--- src/rtl/grant_ack_tracker.sv ---
// ---------------------------------------------------------------------------
// grant_ack_tracker
//
// Issues TileLink Grant messages on the D channel on behalf of the directory
// and tracks them until the requester returns a GrantAck on the E channel.
// Each Grant needs a sink ID, which is borrowed from an external sink ID
// manager and returned to it when the matching GrantAck arrives.
//
// Flow of one Grant:
//   IDLE      accept a request (source, cap param)
//   ALLOC     ask the manager for a sink ID, capture the offered ID
//   WAIT_GNT  manager confirms (go to SEND_D) or is full (retry ALLOC)
//   SEND_D    present the Grant until the D handshake, then mark it pending
//
// Ports:
//   clk, rst                  clock; asynchronous active-high reset
//   req_valid/req_ready       grant request handshake from the directory
//   req_source, req_param     requester source ID and cap param
//   alloc_req                 one-cycle request pulse to the sink ID manager
//   alloc_gnt, alloc_sink_id  manager grant and the sink ID it offers
//   dealloc_req/_sink_id      one-cycle pulse returning a sink ID
//   d_valid/d_ready           D-channel handshake
//   d_opcode/param/source/sink  D-channel Grant fields
//   e_valid/e_ready/e_sink    E-channel GrantAck (always accepted)
//   outstanding               Grants sent and not yet acked (0..16)
//   err_spurious_ack          sticky: a GrantAck named a non-pending sink
// ---------------------------------------------------------------------------
module grant_ack_tracker #(
    parameter int         SRC_W     = 4,
    parameter logic [2:0] GRANT_OPC = 3'd4
) (
    input  logic             clk,
    input  logic             rst,

    input  logic             req_valid,
    output logic             req_ready,
    input  logic [SRC_W-1:0] req_source,
    input  logic [1:0]       req_param,

    output logic             alloc_req,
    input  logic             alloc_gnt,
    input  logic [3:0]       alloc_sink_id,

    output logic             dealloc_req,
    output logic [3:0]       dealloc_sink_id,

    output logic             d_valid,
    input  logic             d_ready,
    output logic [2:0]       d_opcode,
    output logic [1:0]       d_param,
    output logic [SRC_W-1:0] d_source,
    output logic [3:0]       d_sink,

    input  logic             e_valid,
    output logic             e_ready,
    input  logic [3:0]       e_sink,

    output logic [4:0]       outstanding,
    output logic             err_spurious_ack
);

    typedef enum logic [1:0] {
        IDLE     = 2'd0,
        ALLOC    = 2'd1,
        WAIT_GNT = 2'd2,
        SEND_D   = 2'd3
    } state_t;

    state_t           state, state_nx;
    logic             live_r;      // low during reset and until the first clock edge after it
    logic [SRC_W-1:0] source_r;
    logic [1:0]       param_r;
    logic [3:0]       sink_r;
    logic [15:0]      pending;

    logic             req_fire;
    logic             d_fire;
    logic             ack_hit;
    logic [15:0]      pend_set;
    logic [15:0]      pend_clr;

    function automatic logic [4:0] count_ones(input logic [15:0] v);
        logic [4:0] sum;
        sum = 5'd0;
        for (int i = 0; i < 16; i++) begin
            sum = sum + {4'd0, v[i]};
        end
        return sum;
    endfunction

    // -----------------------------------------------------------------------
    // FSM state register
    // -----------------------------------------------------------------------
    // NOTE: clocked state uses non-blocking assignments so every register
    // samples the pre-edge values of the others, regardless of block order.
    always_ff @(posedge clk or posedge rst) begin
        if (rst) begin
            state  <= IDLE;
            live_r <= 1'b0;
        end else begin
            state  <= state_nx;
            live_r <= 1'b1;
        end
    end

    // -----------------------------------------------------------------------
    // FSM next state and Moore outputs
    // -----------------------------------------------------------------------
    // NOTE: every output of this block gets a default before the case, so no
    // path leaves a signal unassigned and no latch is inferred.
    always_comb begin
        state_nx  = state;
        req_ready = 1'b0;
        alloc_req = 1'b0;
        d_valid   = 1'b0;
        unique case (state)
            IDLE: begin
                // Held off until the first edge after reset so the directory
                // never sees a ready that the register state cannot back up.
                req_ready = live_r;
                if (req_valid && live_r) begin
                    state_nx = ALLOC;
                end
            end
            ALLOC: begin
                alloc_req = 1'b1;
                state_nx  = WAIT_GNT;
            end
            WAIT_GNT: begin
                // A refusal means the manager is full; keep asking every
                // other cycle until an ID frees up.
                state_nx = alloc_gnt ? SEND_D : ALLOC;
            end
            SEND_D: begin
                d_valid = 1'b1;
                if (d_ready) begin
                    state_nx = IDLE;
                end
            end
            default: state_nx = IDLE;
        endcase
    end

    assign req_fire = req_valid && req_ready;
    assign d_fire   = d_valid && d_ready;

    // -----------------------------------------------------------------------
    // Latched Grant fields. They only change outside SEND_D, which keeps the
    // D-channel payload stable under backpressure.
    // -----------------------------------------------------------------------
    always_ff @(posedge clk or posedge rst) begin
        if (rst) begin
            source_r <= '0;
            param_r  <= '0;
            sink_r   <= '0;
        end else begin
            if (req_fire) begin
                source_r <= req_source;
                param_r  <= req_param;
            end
            // Captured on every ALLOC attempt; only the ID offered on the
            // attempt that the manager confirms survives into SEND_D.
            if (state == ALLOC) begin
                sink_r <= alloc_sink_id;
            end
        end
    end

    assign d_opcode = GRANT_OPC;
    assign d_param  = param_r;
    assign d_source = source_r;
    assign d_sink   = sink_r;

    // -----------------------------------------------------------------------
    // Pending table and GrantAck handling
    // -----------------------------------------------------------------------
    // The ack is judged against the pre-edge table, so an ack that lands in
    // the same cycle as the D handshake for its own sink is spurious, while
    // the handshake still marks that sink pending.
    assign e_ready         = 1'b1;
    assign ack_hit         = e_valid && pending[e_sink];
    assign dealloc_req     = ack_hit;
    assign dealloc_sink_id = e_sink;

    always_comb begin
        pend_set = '0;
        pend_clr = '0;
        if (d_fire) begin
            pend_set[sink_r] = 1'b1;
        end
        if (ack_hit) begin
            pend_clr[e_sink] = 1'b1;
        end
    end

    // NOTE: the 16-entry table is reset explicitly; a reset mid-operation
    // must abandon every in-flight Grant, which the manager mirrors by
    // resetting on the same rst.
    always_ff @(posedge clk or posedge rst) begin
        if (rst) begin
            pending          <= '0;
            outstanding      <= '0;
            err_spurious_ack <= 1'b0;
        end else begin
            pending     <= (pending & ~pend_clr) | pend_set;
            // Follows the table one cycle behind; a set and a clear in the
            // same cycle cancel out in the count.
            outstanding <= count_ones(pending);
            if (e_valid && !pending[e_sink]) begin
                err_spurious_ack <= 1'b1;
            end
        end
    end

endmodule

--- config.mk ---
export PLATFORM = ihp-sg13g2
export DESIGN_NAME = grant_ack_tracker
export DESIGN_NICKNAME = d
export VERILOG_FILES = /design/src/rtl/grant_ack_tracker.sv
export SDC_FILE = /design/constraint.sdc
export NUM_CORES = 1
export LEC_CHECK = 0
export BUFFER_PORTS_ARGS = -buffer_cell sg13g2_buf_1
export CAP_MARGIN = 0
export CORE_UTILIZATION = 58
export CTS_BUF_LIST = sg13g2_buf_8
export DETAILED_ROUTE_END_ITERATION = 6
export GPL_TIMING_DRIVEN = 0
export MAX_ROUTING_LAYER = Metal4
export PLACE_DENSITY = 0.87
export SYNTH_ARGS = -nofsm -noshare
export SYNTH_HDL_FRONTEND = slang
export SYNTH_SLANG_ARGS = --single-unit
--- constraint.sdc ---
create_clock -name clk -period 2.2 [get_ports clk]
set_input_delay 0.22 -clock clk [delete_from_list [all_inputs] [get_ports clk]]
set_output_delay 0.22 -clock clk [all_outputs]
set_load 0.01 [all_outputs]
Word level (Yosys, flattened, before mapping)
Index checks and enable logic that the tools add are counted.
{ "totals": {"ff_bits": 35, "in_bits": 20, "output_inout_bits": 28, "wordCells": 60} }
{ "op_classes": {"n_addsub": 15, "magnitude_cmp": 4, "eq_ne": 5, "mux": 15, "n_bitwise": 3, "n_reduce_logical": 10} }
{ "ops": {"columns": ["cell", "count"], "rows": [
  ["$add A5 B1 Y5", 11],
  ["$mux W16", 2],
  ["$and A16 B16 Y16", 1],
  ["$not A16 Y16", 1],
  ["$or A16 B16 Y16", 1],
  ["$lt A4 B5 Y1 const B", 2],
  ["$demux W1 S4", 2],
  ["$ge A4 B1 Y1 const B", 2],
  ["$pmux W2 S4", 1],
  ["$logic_and A1 B1 Y1", 7],
  ["$mux W1", 6],
  ["$mux W2", 3],
  ["$add A4 B1 Y5", 1],
  ["$add A3 B1 Y4", 1],
  ["$bmux W1 S4", 1],
  ["$eq A2 B2 Y1 const B", 2],
  ["$ne A2 B2 Y1 const B", 2],
  ["$add A2 B1 Y3", 1],
  ["$add A1 B1 Y2", 1],
  ["$eq A2 B1 Y1 const B", 1],
  ["$logic_not A2 Y1", 1],
  ["$reduce_and A2 Y1", 1],
  ["$logic_not A1 Y1", 1]
]} }

Longest topological paths before layout
Gate-level depths: netlist of the first run.
{ "logic_depth": {"word_depth": 15, "depth_mapped": 9, "mapped_depth_nobuf": 9} }

Worst setup path before layout of the first run
Ideal clock, no wire load.
{ "synth_timing": {"path_kind": "register -> register", "startpoint": "register pending[15]", "endpoint": "register outstanding[3]", "setup_time_ns": 0.139, "t_arrival_ns": 1.446, "required_ns": 2.061, "slack_ns": 0.616, "path_stages_with_launch": 10, "n_path_buf": 0, "synth_period_minus_slack_ns": 1.584, "path_cell_list": "dfrbpq_1 xnor2_1 xnor2_1 mux2_2 and3_1 a21oi_1 a21o_2 a22oi_1 or3_1 a221oi_1"} }
{ "synth_between": {"elab_chain_cells": 1} }
{ "synth_lines": {"columns": ["item", "line_no", "rtl"], "rows": [
  ["start, declared", "74", "logic [15:0] pending;"],
  ["start signal, assigned", "205", "pending <= (pending & ~pend_clr) | pend_set;"],
  ["$add A5 B1 Y5", "86", "sum = sum + {4'd0, v[i]};"],
  ["end signal, assigned", "208", "outstanding <= count_ones(pending);"],
  ["end, declared", "58", "output logic [4:0] outstanding,"]
]} }
No other way between the ends.
A chain may end at the register's enable or synchronous reset.

Worst setup path after layout of the first run
Ends and elaborated chain as after synthesis.

==> out/metrics.cfg, run 1 <==
[finish]
final_cell_mix=buf_1, o21ai_1, dfrbpq_1
nets=340
n_antenna_cell=0
mostFrequentLayoutCell=buf_1
area_growth_pct=15.2
drive_above_1_share=0.0433

[global_route]
grt_util_all_layers=0.106
grt_pass1_vias=1976
grt_pass1_wl_um=11900
grt_start_max_net_pins=9
grt_remaining_overflow=0
antenna_found_initial=0

[sta]
fmax_mhz=556
rsz0062_at_grt=false
drv_fanout=0
fin_worst_skew_ns=0.00275
hold_violations=0
fin_crit_ns=1.80
slew_viol_final=0
setup_tns_ns=0
worstMarginPinSlew_ns=0.332
setup_viol=0
maxSlewHeadroom=0.868
post-route-period-util=0.817

[drt]
ant_nets=0
firstDrtPassIters=4
detail_route.wl_per_cell_um=23.2
drtIter0Drc=148
finalWirelength_um=7490
metal2_length_um=3870
drc=0
viasPerCell=6.11
routed-via-count=1973
wl_metal4_um=320
metal3WireLength_um=3290

[floorplan]
io_pins=48
row_count=21
core_area_mm2=0.00663
num_tap_cells=0
die_h_um=119
die_x_um=119
dieArea_mm2=0.0142
initial_core_util=0.619

[cts]
cts_tree=built
cts_resized=0
h-tree-depth=3
cts_buffer_depth=2
root_buffer=buf_8
path_clk_slew_ns=0.03
ctsHoldBuffers=0
cts_inserted_buffers=9
cts_setup_buffers=0
clkSinkCount=35
insertion_delay_ns=0.17

[worst_setup_path]
critPathCaptureType=flip-flop
cp.required_ns=2.23
path_max_fanout=5
rrSetupSlack_ns=0.40
cp-startpoint=pending[15]$_DFF_PP0_
crit_type=reg -> reg
critPathLaunchType=flip-flop
crit_end=outstanding[3]$_DFF_PP0_
r2r_cells=9
r2r-start=pending[15]$_DFF_PP0_
cp.arrival_ns=1.83
r2r-end=outstanding[3]$_DFF_PP0_

[outcome]
status=completed

[logic_synthesis]
yosysTopAreaCell=dfrbpq_1
netlist_area_mm2=0.00410
seq_area_frac_synth=0.418
syn-mean-instance-area_um2=16.0
ys_types=32
synth_top_area_share=0.418
yosys_warnings=1
ys_top_cells_by_area=dfrbpq_1, o21ai_1, mux2_1
synth_cells=256
ys_ff_latch=35

[placed_design]
routabilityCongestion=0.634
io_buffers=41
dpl.hpwl_um=5900

[min_path]
worstHoldPathType=in -> reg

[job]
cap_violations=0

[synthesized netlist by cell type]
cell type	number
nor2b_1	5
buf_1	13
a21oi_1	12
and3_1	3
inv_1	5
nand2b_1	16
mux4_1	5
nor4_1	1
tiehi	1
nor3_1	5
nand3_1	11
buf_2	1
nand2_1	19
a221oi_1	2
dfrbpq_1	35
a22oi_1	2
and2_1	10
nand4_1	1
tielo	1
mux2_1	15
a21o_1	6
nor2_1	8
or2_1	4
or3_1	1
nand3b_1	6
xor2_1	1
xnor2_1	15
or2_2	1
a21o_2	1
and4_1	1
mux2_2	2
o21ai_1	47
[critical path, stage by stage, from the launching register on]
cell	delay, ns
dfrbpq_1	0.23
xnor2_1	0.14
xnor2_1	0.23
mux2_2	0.24
a22oi_1	0.14
o21ai_1	0.16
o21ai_1	0.12
a22oi_1	0.09
or3_1	0.17
a221oi_1	0.14
[area by class of cell]
class,count,area [um^2]
Multi-Input combinational cell,200,2240
Fill cell,320,1900
Sequential cell,35,1710
Timing Repair Buffer,50,363
Clock buffer,9,212
Buffer,14,103
Tie cell,5,36.3
Clock inverter,5,27.2
Inverter,5,27.2
[sequential cells by signal, indices dropped and copies added (netlist names)]
name              count
outstanding           5
d_source              4
live_r                1
err_spurious_ack      1
d_sink                4
pending              16
state                 2
d_param               2
[kinds of logic (layout without fill, tap and decap cells)]
kind of cell,after synthesis,in the layout,synth area share
and+or+nand+nor,92,92,0.203
AOI/OAI and AO/OA,70,70,0.165
DFF,35,35,0.418
muxes,22,22,0.122
buffers and inverters,19,83,0.0318
xor gates and xnor gates,16,16,0.0566
other,2,5,0.00354
[metrics by stage]
step,hold slack [ns],util,cells,setup WS (ns),area [um^2]
CTS,0.209,0.713,323,0.401,4730
finish,0.220,0.713,323,0.402,4730
global placement,0.272,0.667,300,0.468,4420
detailed placement,0.275,0.677,309,0.417,4490
floorplan,0.289,-,259,0.616,4130
global route,0.204,0.713,323,0.226,4730
[worst min-delay path by stage]
stage                                       from                      endpoint  slack (ns)  cells after the start
CTS                                    alloc_gnt          state[1]$_DFFE_PP0P_        0.21                      3
floorplan           err_spurious_ack$_DFFE_PP0P_  err_spurious_ack$_DFFE_PP0P_        0.29                      1
detailed placement  err_spurious_ack$_DFFE_PP0P_  err_spurious_ack$_DFFE_PP0P_        0.27                      1
global route                           alloc_gnt          state[1]$_DFFE_PP0P_        0.20                      3
finish                                 alloc_gnt          state[1]$_DFFE_PP0P_        0.22                      3
global placement    err_spurious_ack$_DFFE_PP0P_  err_spurious_ack$_DFFE_PP0P_        0.27                      1
[per-layer routing]
layer   GRT usage  part of all wire
Metal2      0.192              0.52
Metal3      0.117              0.44
Metal4    0.00537             0.043
Metal5          -                 0
Power of run 1 is left out: the tool's default activity adds up to more than one toggle a clock period on the data nets, which glitch-free logic cannot reach.
==> run 2: changes to the inputs <==
Settings changed: CORE_ASPECT_RATIO from default to 2, CORE_UTILIZATION 58 to 52, PLACE_DENSITY 0.87 to 0.82.
Clock period 2.2 ns to 1.63 ns, I/O delays scaled along.
==> run 2 against run 1 <==
Effect of this change:
- the run now ends with setup timing unresolved
- clock-buffer cell count unchanged
- fmax increased by 3.8%
- sequential share of layout area decreased by 2.4 points
- final cell count increased by 11%
- die area increased by 11%
- hold slack got worse by 0.049 ns
- via count increased by 11%
- first-iteration DRC count increased by 34%
- critical path type unchanged
- critical endpoint unchanged
==> out/metrics.cfg, run 2 (synthesis gave the netlist of run 1 again) <==
[outcome]
status=finished with violations
violations=setup timing

[worst_setup_path]
crit_type=reg -> reg
cp_num_buf_inv=2
worst_path_most_repeated_cell=a22oi_1
path_max_fanout=3
cp.required_ns=1.65
max_stage_delay_ns=0.21
slowest_stage=mux2_1
cp_top_family=compound AO/OA/AOI/OAI gates
path_cells=xnor2_1, buf_1, xor2_1, mux2_1, a22oi_1, o21ai_1, buf_2, nand2_2, a22oi_1, or3_1, a221oi_1
critPathLaunchType=flip-flop
cp.arrival_ns=1.75
critPathCaptureType=flip-flop

[finish]
fillers=379
area_growth_pct=24.0
n_antenna_cell=0
mostFrequentLayoutCell=buf_1
max_flop_register=pending
regArea_mm2=0.00172
final_cells=359
nets=376
drive_above_1_share=0.103
final_cell_mix=buf_1, o21ai_1, dfrbpq_1
largest_register_ffs=16
multi_input_area_mm2=0.00231
largestRegisters=pending x16, outstanding x5

[drt]
drc=0
drtIter0Drc=199
viasPerCell=6.12
firstDrtPassIters=4
detail_route.wl_per_cell_um=23.7
ant_nets=0
routed-via-count=2198
finalWirelength_um=8520

[floorplan]
num_tap_cells=0
initial_core_util=0.544
row_count=32
die_x_um=97.8
io_pins=48
die_h_um=161
dieArea_mm2=0.0157
core_area_mm2=0.00755

[cts]
ctsHoldBuffers=0
cts_tree=built
insertion_delay_ns=0.17
clkSinkCount=35
cts_inserted_buffers=9
root_buffer=buf_8
cts_buffer_depth=2
path_clk_slew_ns=0.03
h-tree-depth=3

[sta]
fin_crit_ns=1.73
drv_fanout=0
fmax_mhz=577
hold_violations=0
setup_viol=2
worstMarginPinSlew_ns=0.275
post-route-period-util=1.06
rsz0062_at_grt=true
maxSlewHeadroom=0.891
setup_ws_ns=-0.102
fin_worst_skew_ns=0.00347
setup_tns_ns=-0.192
slew_viol_final=0

[global_route]
antenna_found_initial=0
grt_start_max_net_pins=9
grt_util_all_layers=0.112
grt_pass1_vias=2013
grt_remaining_overflow=0
grt_pass1_wl_um=13400

[placed_design]
place_ws_ns=-0.204
dpl.hpwl_um=6620
io_buffers=41
routabilityCongestion=0.598
dpl.cell_count=309

[min_path]
worstHoldPathType=in -> reg

[job]
cap_violations=0

## run 2: cell count changes in the layout (fill, tap and decap cells not counted), moves of 2 or more
cell      change
buf_2         +4
a21oi_2       +5
a21oi_1       -5
nand2_2       +5
dfrbpq_1      -4
buf_1        +30
dfrbpq_2      +4
nand2_1       -5
nor3_1        -2
nor3_2        +2
## run 2: cell type report
| class | instances | share of cell area |
|---|---|---|
| multi-input cells | 200 | 0.453 |
| flip-flops and latches | 35 | 0.338 |
| repair buffers | 86 | 0.129 |
| clock buffers | 9 | 0.0417 |
| plain buffers | 14 | 0.0203 |
| tie cells | 5 | 0.00713 |
| clock inverters | 5 | 0.00535 |
| inverters | 5 | 0.00535 |
## run 2: final timing paths
check | start | end | slack (ns) | depth (start not counted)
min in group asynchronous | rst | outstanding[0]$_DFF_PP0_ | 0.53 | 4
max | pending[15]$_DFF_PP0_ | outstanding[3]$_DFF_PP0_ | -0.10 | 11
min reg2reg | err_spurious_ack$_DFFE_PP0P_ | err_spurious_ack$_DFFE_PP0P_ | 0.28 | 1
min | alloc_gnt | state[1]$_DFFE_PP0P_ | 0.17 | 3
max in group asynchronous | rst | pending[8]$_DFF_PP0_ | 0.82 | 5
max reg2reg | pending[15]$_DFF_PP0_ | outstanding[3]$_DFF_PP0_ | -0.10 | 11
## run 2: metal layers
layer,vias up,routed length [um],GRT usage,share of wire
Metal2,956,5270,0.255,0.62
Metal1,1131,-,-,-
Metal3,111,2470,0.0795,0.29
Metal5,-,0,-,0
Metal4,0,789,0.0113,0.093
## run 2: per-stage QoR
stage / hold slack (ns) / cell area [um^2] / util
4_1_cts: 0.159 / 4980 / 0.660
3_3_place_gp: 0.270 / 4420 / 0.586
6_report: 0.170 / 5090 / 0.674
2_1_floorplan: 0.270 / 4130 / -
3_5_place_dp: 0.277 / 4490 / 0.595
5_1_grt: 0.170 / 5090 / 0.674
## run 2: worst register-to-register path: cells and delay by family, from the launching register on
family                 cells  stage delay (ns)
AO/OA/AOI/OAI              4             0.48
XOR/XNOR                   2             0.28
buffers and inverters      2             0.21
flip-flops                 1             0.19
multiplexers               1             0.21
AND/OR/NAND/NOR            2             0.20
## run 2: timing repair
item | CTS | global route
resized for setup | 11 | 8
setup buffers | 26 | 16
setup endpoints to repair | 4 | 14
pin swaps | 17 | 14
Power of run 2 is left out for the same reason.
==> run 3: changes to the inputs <==
Settings changed: GPL_TIMING_DRIVEN 0 to default.
==> run 3 against run 2 <==
Effect of this change:
- critical endpoint is now outstanding[2]$_DFF_PP0_
- clock skew fell by 0.0017 ns
- non-clock buffer count fell by 21
- the flow still finishes with violations (setup timing)
- highest routed layer unchanged
- via count fell by 5.5%
- hold slack improved by 0.0021 ns
- global-route usage fell by 0.89 points
- final area fell by 3.6%
- sequential share of layout area rose by 1.2 points
- utilization fell by 2.4 points
==> out/metrics.cfg, run 3 (synthesis gave the netlist of run 1 again) <==
[outcome]
status=finished with violations
violations=setup timing

[worst_setup_path]
slowest_stage=mux2_2
r2r-start=pending[13]$_DFF_PP0_
cp.required_ns=1.68
critPathCaptureType=flip-flop
cp_top_family=compound AO/OA/AOI/OAI gates
crit_type=reg -> reg
worst_path_most_repeated_cell=xnor2_1
path_cells=xnor2_1, xnor2_1, buf_2, mux2_2, a22oi_1, o21ai_1, o21ai_1, a22oi_1, or3_1, buf_2, xnor2_1
r2r_cells=11
cp_num_buf_inv=2
r2r-end=outstanding[2]$_DFF_PP0_
cp.arrival_ns=1.74
rrSetupSlack_ns=-0.06
max_stage_delay_ns=0.19
path_max_fanout=4
critPathLaunchType=flip-flop

[drt]
routed-via-count=2077
drtIter0Drc=184
ant_nets=0
wl_metal4_um=482
finalWirelength_um=8050
metal3WireLength_um=2430
firstDrtPassIters=4
metal2_length_um=5140
routed.top_layer=Metal4
drc=0
viasPerCell=6.14
detail_route.wl_per_cell_um=23.8

[sta]
fin_crit_ns=1.69
hold_violations=0
setup_viol=3
rsz0062_at_grt=true
maxSlewHeadroom=0.898
fin_worst_skew_ns=0.00173
slew_viol_final=0
drv_fanout=0
timing.hold.ws_ns=0.172
worstMarginPinSlew_ns=0.255
fmax_mhz=592
post-route-period-util=1.04
setup_ws_ns=-0.0603

[min_path]
worstHoldPathType=in -> reg
hold-path-endpoint=state[1]$_DFFE_PP0P_
whs_path_depth=3
hold_start=alloc_gnt

[floorplan]
dieArea_mm2=0.0157
die_h_um=161
core_area_mm2=0.00755
die_x_um=97.8
io_pins=48
num_tap_cells=0
row_count=32
initial_core_util=0.544

[finish]
finish.utilization=0.650
final_cell_mix=buf_1, o21ai_1, dfrbpq_1
fillers=425
nets=355
largestRegisters=pending x16, outstanding x5
n_antenna_cell=0
max_flop_register=pending
area_growth_pct=19.5
mostFrequentLayoutCell=buf_1
largest_register_ffs=16
drive_above_1_share=0.0976

[global_route]
grt_util_all_layers=0.103
grt_pass1_vias=1931
grt_start_max_net_pins=9
antenna_found_initial=0
grt_pass1_wl_um=12400
grt_remaining_overflow=0

[cts]
root_buffer=buf_8
h-tree-depth=3
ctsHoldBuffers=0
cts_buffer_depth=2
insertion_delay_ns=0.17
path_clk_slew_ns=0.03
clkSinkCount=35
cts_inserted_buffers=9
cts_tree=built

[placed_design]
routabilityCongestion=0.601
dpl.hpwl_um=6620
io_buffers=43

[job]
cap_violations=0

==> run 3: cell types whose count changed in the layout (fill, tap and decap cells not counted), moves of 2 or more <==
cell | before | now
nand2_1 | 14 | 16
buf_2 | 5 | 7
buf_1 | 93 | 72
dfrbpq_1 | 31 | 33
nand2_2 | 5 | 3
dfrbpq_2 | 4 | 2
==> run 3: what timing repair did <==
action / CTS / global route
endpoints found under the setup margin: 3 / 5
setup buffers: 5 / 4
gates resized for setup: 6 / 8
pin swaps: 5 / 13
==> run 3: area by class of cell <==
type / instances / area (um^2) / share of cell area
clock buffers: 9 / 212 / 0.0433
clock inverters: 5 / 27.2 / 0.00555
inverters: 5 / 27.2 / 0.00555
multi-input cells: 200 / 2300 / 0.469
flip-flops and latches: 35 / 1720 / 0.350
tie cells: 5 / 36.3 / 0.00740
repair buffers: 79 / 586 / 0.119
==> run 3: worst max-delay path by stage <==
| stage | from | end | slack (ns) | cells after the start |
|---|---|---|---|---|
| 2_1_floorplan | pending[15]$_DFF_PP0_ | outstanding[3]$_DFF_PP0_ | 0.05 | 9 |
| 3_3_place_gp | pending[13]$_DFF_PP0_ | outstanding[3]$_DFF_PP0_ | 0.03 | 9 |
| 3_5_place_dp | pending[13]$_DFF_PP0_ | outstanding[3]$_DFF_PP0_ | -0.05 | 9 |
| 4_1_cts | pending[3]$_DFF_PP0_ | outstanding[3]$_DFF_PP0_ | -0.003 | 9 |
| 5_1_grt | pending[13]$_DFF_PP0_ | outstanding[3]$_DFF_PP0_ | -0.18 | 10 |
| 6_report | pending[13]$_DFF_PP0_ | outstanding[2]$_DFF_PP0_ | -0.06 | 11 |
==> run 3: stage by stage <==
stage          std cells  worst slack (ns)  instance area (um^2)  setup TNS, ns
3_5_place_dp         315           -0.0530                  4530        -0.0679
2_1_floorplan        259            0.0459                  4130              0
5_1_grt              338            -0.179                  4910         -0.656
4_1_cts              334          -0.00260                  4840       -0.00260
6_report             338           -0.0603                  4910         -0.131
3_3_place_gp         315            0.0297                  4530              0
==> run 3: worst register-to-register path, stage by stage, from the launching register on <==
cell and delay, ns:
dfrbpq_2 0.18, xnor2_1 0.13, xnor2_1 0.14, buf_2 0.13, mux2_2 0.19, a22oi_1 0.17, o21ai_1 0.13, o21ai_1 0.08
a22oi_1 0.08, or3_1 0.17, buf_2 0.09, xnor2_1 0.08
==> run 3: per-layer routing <==
layer   vias to the layer above  global-route usage
Metal4                        0                   0
Metal1                     1094                   -
Metal5                        -                   -
Metal3                       88              0.0781
Metal2                      895               0.239
Power of run 3 is left out for the same reason.
